## config.mk

```make
export PLATFORM = ihp-sg13g2
export DESIGN_NAME = rr_grant_scheduler
export DESIGN_NICKNAME = d
export VERILOG_FILES = /design/src/rtl/rr_sched_pkg.sv /design/src/rtl/rr_priority_pick.sv /design/src/rtl/rr_grant_scheduler.sv
export SDC_FILE = /design/constraint.sdc
export NUM_CORES = 1
export LEC_CHECK = 0
export BUFFER_PORTS_ARGS = -buffer_cell sg13g2_buf_2
export CORE_AREA = 24 24 87 90
export DETAILED_ROUTE_END_ITERATION = 6
export DIE_AREA = 0 0 111 114
export PLACE_DENSITY_LB_ADDON = 0.15
export SETUP_SLACK_MARGIN = 0.02
export SLEW_MARGIN = 30
export SYNTH_ARGS = -nofsm -noshare
export SYNTH_HDL_FRONTEND = slang
export SYNTH_HIERARCHICAL = 1
export SYNTH_SLANG_ARGS = --single-unit
```

## constraint.sdc

```tcl
create_clock -name clk -period 3.5 [get_ports clk]
set_input_delay 0.35 -clock clk [delete_from_list [all_inputs] [get_ports clk]]
set_output_delay 0.35 -clock clk [all_outputs]
set_load 0.02 [all_outputs]
```

## src/rtl/rr_sched_pkg.sv

```systemverilog
// Shared definitions for the round-robin grant scheduler: FSM state encoding.
package rr_sched_pkg;

  localparam int unsigned ST_W = 2;

  typedef enum logic [ST_W-1:0] {
    ST_IDLE  = 2'd0,
    ST_OFFER = 2'd1,
    ST_BUSY  = 2'd2
  } st_e;

endpackage

```

## src/rtl/rr_priority_pick.sv

```systemverilog
// Rotating-priority first-one search: the lower copy of req is masked below ptr, the
// upper copy is unmasked, so the first hit in the doubled vector is the round-robin winner.
module rr_priority_pick #(
  parameter int unsigned REQ_NUM_W = 3,
  parameter int unsigned NUM_REQ   = 1 << REQ_NUM_W
) (
  input  logic [NUM_REQ-1:0]   req,
  input  logic [REQ_NUM_W-1:0] ptr,
  output logic                 any,
  output logic [REQ_NUM_W-1:0] idx
);

  logic [2*NUM_REQ-1:0] dbl;
  logic                 found;

  always_comb begin
    dbl = '0;
    for (int i = 0; i < int'(NUM_REQ); i++) begin
      dbl[i]           = req[i] && (i >= int'(ptr));
      dbl[NUM_REQ + i] = req[i];
    end
  end

  always_comb begin
    any   = |req;
    idx   = '0;
    found = 1'b0;
    for (int i = 0; i < 2 * int'(NUM_REQ); i++) begin
      if (!found && dbl[i]) begin
        found = 1'b1;
        idx   = (i >= int'(NUM_REQ)) ? REQ_NUM_W'(i - int'(NUM_REQ)) : REQ_NUM_W'(i);
      end
    end
  end

endmodule

```

## src/rtl/rr_grant_scheduler.sv

```systemverilog
// Round-robin scheduler: picks a requester, offers it with valid/ready, and holds
// ownership until done_i. Grant is exposed as a binary index and a one-hot vector.
module rr_grant_scheduler
  import rr_sched_pkg::*;
#(
  parameter int unsigned REQ_NUM_W = 3,
  parameter int unsigned NUM_REQ   = 1 << REQ_NUM_W
) (
  input  logic                 clk,
  input  logic                 rst_n,
  input  logic [NUM_REQ-1:0]   req_i,
  output logic                 gnt_valid_o,
  input  logic                 gnt_ready_i,
  input  logic                 done_i,
  output logic [REQ_NUM_W-1:0] gnt_idx_o,
  output logic [NUM_REQ-1:0]   gnt_onehot_o,
  output logic                 busy_o
);

  localparam logic [REQ_NUM_W-1:0] LastIdx = REQ_NUM_W'(NUM_REQ - 1);

  st_e                  state_q;
  logic [REQ_NUM_W-1:0] ptr_q;
  logic [REQ_NUM_W-1:0] idx_q;
  logic                 pick_any;
  logic [REQ_NUM_W-1:0] pick_idx;

  rr_priority_pick #(
    .REQ_NUM_W(REQ_NUM_W),
    .NUM_REQ  (NUM_REQ)
  ) u_pick (
    .req(req_i),
    .ptr(ptr_q),
    .any(pick_any),
    .idx(pick_idx)
  );

  always_ff @(posedge clk) begin
    if (!rst_n) begin
      state_q <= ST_IDLE;
      ptr_q   <= '0;
      idx_q   <= '0;
    end else begin
      case (state_q)
        ST_IDLE: begin
          if (pick_any) begin
            idx_q   <= pick_idx;
            state_q <= ST_OFFER;
          end
        end
        ST_OFFER: begin
          // Pointer moves past the accepted owner so it gets lowest priority next time.
          if (gnt_ready_i) begin
            state_q <= ST_BUSY;
            ptr_q   <= (idx_q == LastIdx) ? '0 : idx_q + 1'b1;
          end
        end
        ST_BUSY: begin
          if (done_i) begin
            if (pick_any) begin
              idx_q   <= pick_idx;
              state_q <= ST_OFFER;
            end else begin
              state_q <= ST_IDLE;
            end
          end
        end
        default: state_q <= ST_IDLE;
      endcase
    end
  end

  assign gnt_valid_o = (state_q == ST_OFFER);
  assign busy_o      = (state_q == ST_BUSY);
  assign gnt_idx_o   = idx_q;

  always_comb begin
    gnt_onehot_o = '0;
    if (state_q != ST_IDLE) gnt_onehot_o[idx_q] = 1'b1;
  end

endmodule
```

==> key figures, run 1 <==
Outcome
  • Status: finished, final reports clean

Placement
  • Post-DP HPWL: ~2.5 mm
  • Post-DP Area: 1573 µm²
  • Gpl congestion: roughly 0.51
  • Port-buffer cells: 24
  • Dpl cells: 139

Detailed routing
  • Via count: approximately 750
  • Pre-antenna DRT Iters: 4
  • Detailed Route Iter0 Violations: 46
  • Vias/cell: about 5.3
  • Routed WL: 3.004 mm
  • DRT antenna net count: 0
  • DRC Markers: 0
  • Wirelength per Cell: 21.15 µm

Final layout
  • Area grow syn2layout: 23.18%
  • Register Area: ~390 µm²
  • Multi-input gate area: approximately 850 µm²
  • Antenna fix cells: 0
  • Finished Layout Cells: ~140
  • Final Cell Area: 1600 µm²
  • Filler Cells Inserted: between 200 and 300
  • Nets: roughly 160
  • Proportion of layout cells with a drive suffix above 1: 23.24%

CTS
  • TritonCTS clock tree: done
  • Hold_buf cts: 0
  • Latest clock arrival within the worst-skew pair: 0.15 ns
  • H-tree depth: 1
  • CTS Buf Count: 3
  • CTS clk-pin slew, worst paths: ~0.050 ns
  • CTS Buffer Depth: 2
  • Buffer count from post-CTS setup fixing: 0
  • Clock Tree Root: buf_2
  • CTS resizes: 0
  • Clock sinks: 8

Synthesis
  • Syn Inst Count: roughly 110
  • Synth area leader: dfrbpq_1
  • Unique masters post-synth: 25
  • Mapped Area: approximately 1300 µm²
  • Most common cell in the synthesized netlist: nor2_1
  • Synth Area per Inst: ~12 µm²
  • Yosys warning total: 4
  • Synthesized flop and latch total: 8
  • Primary FF master, synth: dfrbpq_1
  • Seq/Total Area, Yosys: 30.17%
  • Top-area cell type share of the netlist area: between 30 and 40%
  • Top post-synthesis cells by area: dfrbpq_1, o21ai_1, nor2b_1, nor2_1, a21oi_1
  • Post-synth top cells: nor2_1, o21ai_1, nor2b_1

STA
  • Max Fclk: about 730 MHz
  • Final worst-path cycle share: about two fifths
  • Slew at the pin closest to its max-slew limit: 0.2155 ns
  • Worst hold margin: 0.3640 ns
  • RSZ-0062 raised after global routing: false
  • Setup TNS: 0 ns
  • Minimum clock period: between 1 and 1.5 ns
  • Max_slew headroom: about nine tenths
  • Max-fanout violation count: 0
  • Final Setup Violations: 0
  • Number of hold violations in the final report: 0
  • Pins Over Slew Limit: 0
  • Clock Skew: about 0.0028 ns

Critical path
  • Critical path type: reg -> reg
  • Data arrival, critical path: about 1.4 ns
  • Max FO, Critical Path: 8
  • Critical Path Sink Type: flip-flop
  • Req. time, crit path: between 3 and 4 ns
  • Startpoint types: flip-flop

Job
  • # Max-Cap Violations: 0

Floorplanning
  • Die W: about 110 µm
  • Chip Height: ~110 µm
  • Initial core utilization: 34.16%
  • I/O pin count: 25
  • Floorplan core area: ~3800 µm²
  • Site Rows: 16
  • Die area: 12650 µm²
  • Tap cells: 0

GRT
  • First-pass GRT wire length: 4.744 mm
  • Total Routing Usage GR: approximately 3.5%
  • Initial antenna violation count: 0
  • Largest net degree at the start of global routing: 9
  • Total gr overflow: 0
  • Number of global-route vias before repair: between 700 and 800

Power and ir drop
  • P per Cell Area: approximately 140 nW/µm²
  • Leak: 141.1 nW
  • Total power: between 200 and 250 µW
  • Worst vdd ir: 0.0008804 V

Min path
  • Path type of the worst min-delay path: reg -> reg
==> layout make-up <==
cell class / instances / area share, %
Multi-Input combinational cell: 90 / 53.29
Sequential cell: 8 / 24.49
Timing Repair Buffer: 26 / 14.51
Tie cell: 8 / 3.628
Inverter: 7 / 2.381
Clock buffer: 3 / 1.701
==> through the flow <==
step	worst slack [ns]	utilization, %
final	2.130	42.08
after CTS	2.123	42.08
after floorplan	2.210	-
after detailed placement	2.023	41.36
after global placement	2.008	41.36
after global routing	1.905	42.08
==> metal layers <==
layer | track usage, % | wire [µm]
Metal2 | 8.870 | 1728
Metal3 | 5.428 | 1258
Metal4 | 0 | 18
Metal5 | 0 | 0
==> cells in the final DEF (no fill, tap or decap) <==
master and count:
o21ai_1 11, or2_2 2, buf_2 27, inv_1 7
and2_1 1, nand3_1 5, nor2_1 12, tiehi 8
a221oi_1 2, a22oi_1 2, a21o_1 3, dfrbpq_1 8
nor4_1 1, xor2_1 2, nand4_1 1, nor2b_1 10
a21oi_2 2, nand3b_1 3, nor3_1 6, nand2_1 9
a21oi_1 8, nor3_2 1, or2_1 3, buf_1 2
nor2_2 1, nand2b_1 5
==> worst max-delay path: stages, from the launching register on <==
cell	delay, ns
dfrbpq_1	0.18
buf_1	0.17
inv_1	0.10
a221oi_1	0.15
nand4_1	0.19
nor3_1	0.12
nand2_1	0.09
nor2b_1	0.11
a22oi_1	0.10
nor2_1	0.05
==> cell families (layout without fill, tap and decap cells) <==
group                  Yosys count  in the layout  synth area share, %
buffers and inverters            8             36                3.631
flip-flops                       8              8                30.17
AO/OA/AOI/OAI                   28             28                22.34
other                            1              8               0.5587
XOR/XNOR                         2              2                2.235
AND/OR/NAND/NOR                 60             60                41.06
==> worst paths after layout <==
kind / start / end / slack, ns / depth (start not counted)
min reg2reg: ptr_q[2]$_SDFFE_PN0P_ / ptr_q[2]$_SDFFE_PN0P_ / 0.36 / 3
max reg2reg: ptr_q[2]$_SDFFE_PN0P_ / state_q[0]$_SDFFE_PN0P_ / 2.13 / 9
min: ptr_q[2]$_SDFFE_PN0P_ / ptr_q[2]$_SDFFE_PN0P_ / 0.36 / 3
max: ptr_q[2]$_SDFFE_PN0P_ / state_q[0]$_SDFFE_PN0P_ / 2.13 / 9
==> state kept, by name, indices dropped and copies added (netlist names) <==
signal,cells
gnt_idx_o,3
ptr_q,3
state_q,2
==> report_power, final <==
part	switching, mW	internal [mW]
sequential	0.00653	0.132
combinational	0.0303	0.0226
clock	0.0179	0.0169
No activity file was read; power rests on OpenSTA's default activity.
==> inputs of run 2 (changes only) <==
==> constraint.sdc (replaced) <==
create_clock -name clk -period 1.42 [get_ports clk]
set_input_delay 0.142 -clock clk [delete_from_list [all_inputs] [get_ports clk]]
set_output_delay 0.142 -clock clk [all_outputs]
set_load 0.02 [all_outputs]
==> run 2 against run 1 <==
Sequential share of layout area down 0.24 points; combinational power rose to 2.5 times the previous value; sequential power up 150%; critical path type unchanged.
==> key figures, run 2 (synthesis gave the netlist of run 1 again) <==
Floorplanning
  • Chip Height: 114 µm (unchanged)
  • Tap cells: 0 (unchanged)
  • Floorplan core area: 3803 µm² (unchanged)
  • Die area: 12650 µm² (unchanged)
  • Die W: 111 µm (unchanged)
  • Initial core utilization: 34.16% (unchanged)
  • Site Rows: 16 (unchanged)
  • I/O pin count: 25 (unchanged)

Detailed routing
  • Wirelength per Cell: 21.89 µm (was 21.15 µm)
  • Via count: 862 (was 754)
  • DRC Markers: 0 (unchanged)
  • Pre-antenna DRT Iters: 4 (unchanged)
  • Detailed Route Iter0 Violations: 60 (was 46)
  • Metal3 routed WL: 1.340 mm (was 1.258 mm)
  • Metal4 WL: 49 µm (was 18 µm)
  • Routed WL: 3.196 mm (was 3.004 mm)
  • Vias/cell: 5.904 (was 5.310)
  • WL Metal2: 1.805 mm (was 1.728 mm)
  • DRT antenna net count: 0 (unchanged)

Critical path
  • Max FO, Critical Path: 7 (was 8)
  • Req. time, crit path: 1.45 ns (was 3.53 ns)
  • Critical Path Sink Type: flip-flop (unchanged)
  • Startpoint types: flip-flop (unchanged)
  • Data arrival, critical path: 1.30 ns (was 1.40 ns)
  • Reg2reg setup slack: 0.15 ns (was 2.13 ns)
  • Critical path type: reg -> reg (unchanged)

GRT
  • Initial antenna violation count: 0 (unchanged)
  • First-pass GRT wire length: 5.140 mm (was 4.744 mm)
  • Largest net degree at the start of global routing: 9 (unchanged)
  • Number of global-route vias before repair: 876 (was 775)
  • Total gr overflow: 0 (unchanged)
  • Total Routing Usage GR: 3.607% (was 3.459%)

Final layout
  • Antenna fix cells: 0 (unchanged)
  • Area grow syn2layout: 26.12% (was 23.18%)
  • Most frequent cells in the layout: buf_2, nor2_1, o21ai_1 (unchanged)
  • Filler Cells Inserted: 258 (was 265)
  • Finished Layout Cells: 146 (was 142)
  • Proportion of layout cells with a drive suffix above 1: 25.34% (was 23.24%)
  • Nets: 160 (was 156)
  • Most common cell after layout, fill and taps aside: buf_2 (unchanged)
  • Register Area: 397.4 µm² (was 391.9 µm²)
  • Multi-input gate area: 856.4 µm² (was 852.8 µm²)

Placement
  • DP Worst Slack: 0.09369 ns (was 2.023 ns)
  • Dpl cells: 139 (unchanged)
  • Gpl congestion: 0.5071 (was 0.5123)
  • Port-buffer cells: 24 (unchanged)
  • Post-DP HPWL: 2.555 mm (was 2.523 mm)

Power and ir drop
  • P per Cell Area: 345.9 nW/µm² (was 141.2 nW/µm²)
  • Worst vdd ir: 0.003786 V (was 0.0008804 V)
  • Leak: 138.3 nW (was 141.1 nW)

STA
  • Setup WS post-layout: 0.1472 ns (was 2.130 ns)
  • Slew at the pin closest to its max-slew limit: 0.2656 ns (was 0.2155 ns)
  • Number of hold violations in the final report: 0 (unchanged)
  • Final Setup Violations: 0 (unchanged)
  • Setup TNS: 0 ns (unchanged)
  • Minimum clock period: 1.273 ns (was 1.370 ns)
  • Clock Skew: 0.004296 ns (was 0.002841 ns)
  • Max Fclk: 785.7 MHz (was 730.0 MHz)
  • RSZ-0062 raised after global routing: false (unchanged)
  • Pins Over Slew Limit: 0 (unchanged)
  • Max_slew headroom: 89.41% (was 91.41%)
  • Max-fanout violation count: 0 (unchanged)
  • Final worst-path cycle share: 89.63% (was 39.14%)

Outcome
  • Status: finished, final reports clean (unchanged)

CTS
  • H-tree depth: 1 (unchanged)
  • Latest clock arrival within the worst-skew pair: 0.15 ns (about the same)
  • Clock sinks: 8 (unchanged)
  • CTS clk-pin slew, worst paths: 0.05 ns (about the same)
  • TritonCTS clock tree: done (unchanged)
  • CTS Buffer Depth: 2 (unchanged)
  • CTS Buf Count: 3 (unchanged)
  • Clock Tree Root: buf_2 (unchanged)

Job
  • # Max-Cap Violations: 0 (unchanged)

Min path
  • Path type of the worst min-delay path: in -> reg (was reg -> reg)
-- run 2: changes by cell type in the layout (fill, tap and decap cells not counted) --
cell	change
nor2b_2	+1
dfrbpq_2	+3
nor2b_1	-1
buf_1	+4
dfrbpq_1	-3
-- run 2: report_power, final --
group          switching [mW]  internal, mW
clock network          0.0468        0.0417
logic                  0.0772        0.0571
registers              0.0175         0.326
-- run 2: layout make-up --
cell class,instances,area share (%)
multi-input combinational,90,52.27
sequential,8,24.25
timing repair buffer,30,15.95
tie,8,3.544
inverter,7,2.326
clock buffer,3,1.661
-- run 2: metrics by stage --
step | power (mW) | util (%) | hold WS (ns) | instance area, µm²
after CTS | 0.5614 | 42.08 | 0.2147 | 1600
after floorplan | 0.4260 | - | 0.2817 | 1350
after global placement | 0.4773 | 41.36 | 0.3692 | 1573
after detailed placement | 0.4770 | 41.36 | 0.3727 | 1573
after global routing | 0.5984 | 43.08 | 0.2102 | 1638
final | 0.5667 | 43.08 | 0.2102 | 1638
-- run 2: final timing paths --
| path | from | depth (start not counted) | end |
|---|---|---|---|
| max | ptr_q[2]$_SDFFE_PN0P_ | 8 | state_q[0]$_SDFFE_PN0P_ |
| min | done_i | 3 | state_q[1]$_SDFFE_PN0P_ |
| max reg2reg | ptr_q[2]$_SDFFE_PN0P_ | 8 | state_q[0]$_SDFFE_PN0P_ |
| min reg2reg | ptr_q[0]$_SDFFE_PN0P_ | 2 | ptr_q[0]$_SDFFE_PN0P_ |
-- run 2: what timing repair did --
action                                  CTS  global route
hold buffers                              0             0
setup buffers                             0             4
resized for setup                         0             4
endpoints found under the setup margin    0             4
-- run 2: per-layer routing --
metal   global-route usage [%]  vias up  share of wire (%)
Metal3                   5.655       18                 42
Metal4                       0        0                1.5
Metal1                       -      445                  -
Metal5                       0        -                  0
Metal2                   9.256      399                 56
-- run 2: worst max-delay path, cell delays in order, from the launching register on --
cell and delay [ns]:
dfrbpq_2 0.23, inv_1 0.07, a221oi_1 0.15, nand4_1 0.20, nor3_1 0.14, nand2_1 0.10
nor2b_2 0.12, a22oi_1 0.10, nor2_1 0.05
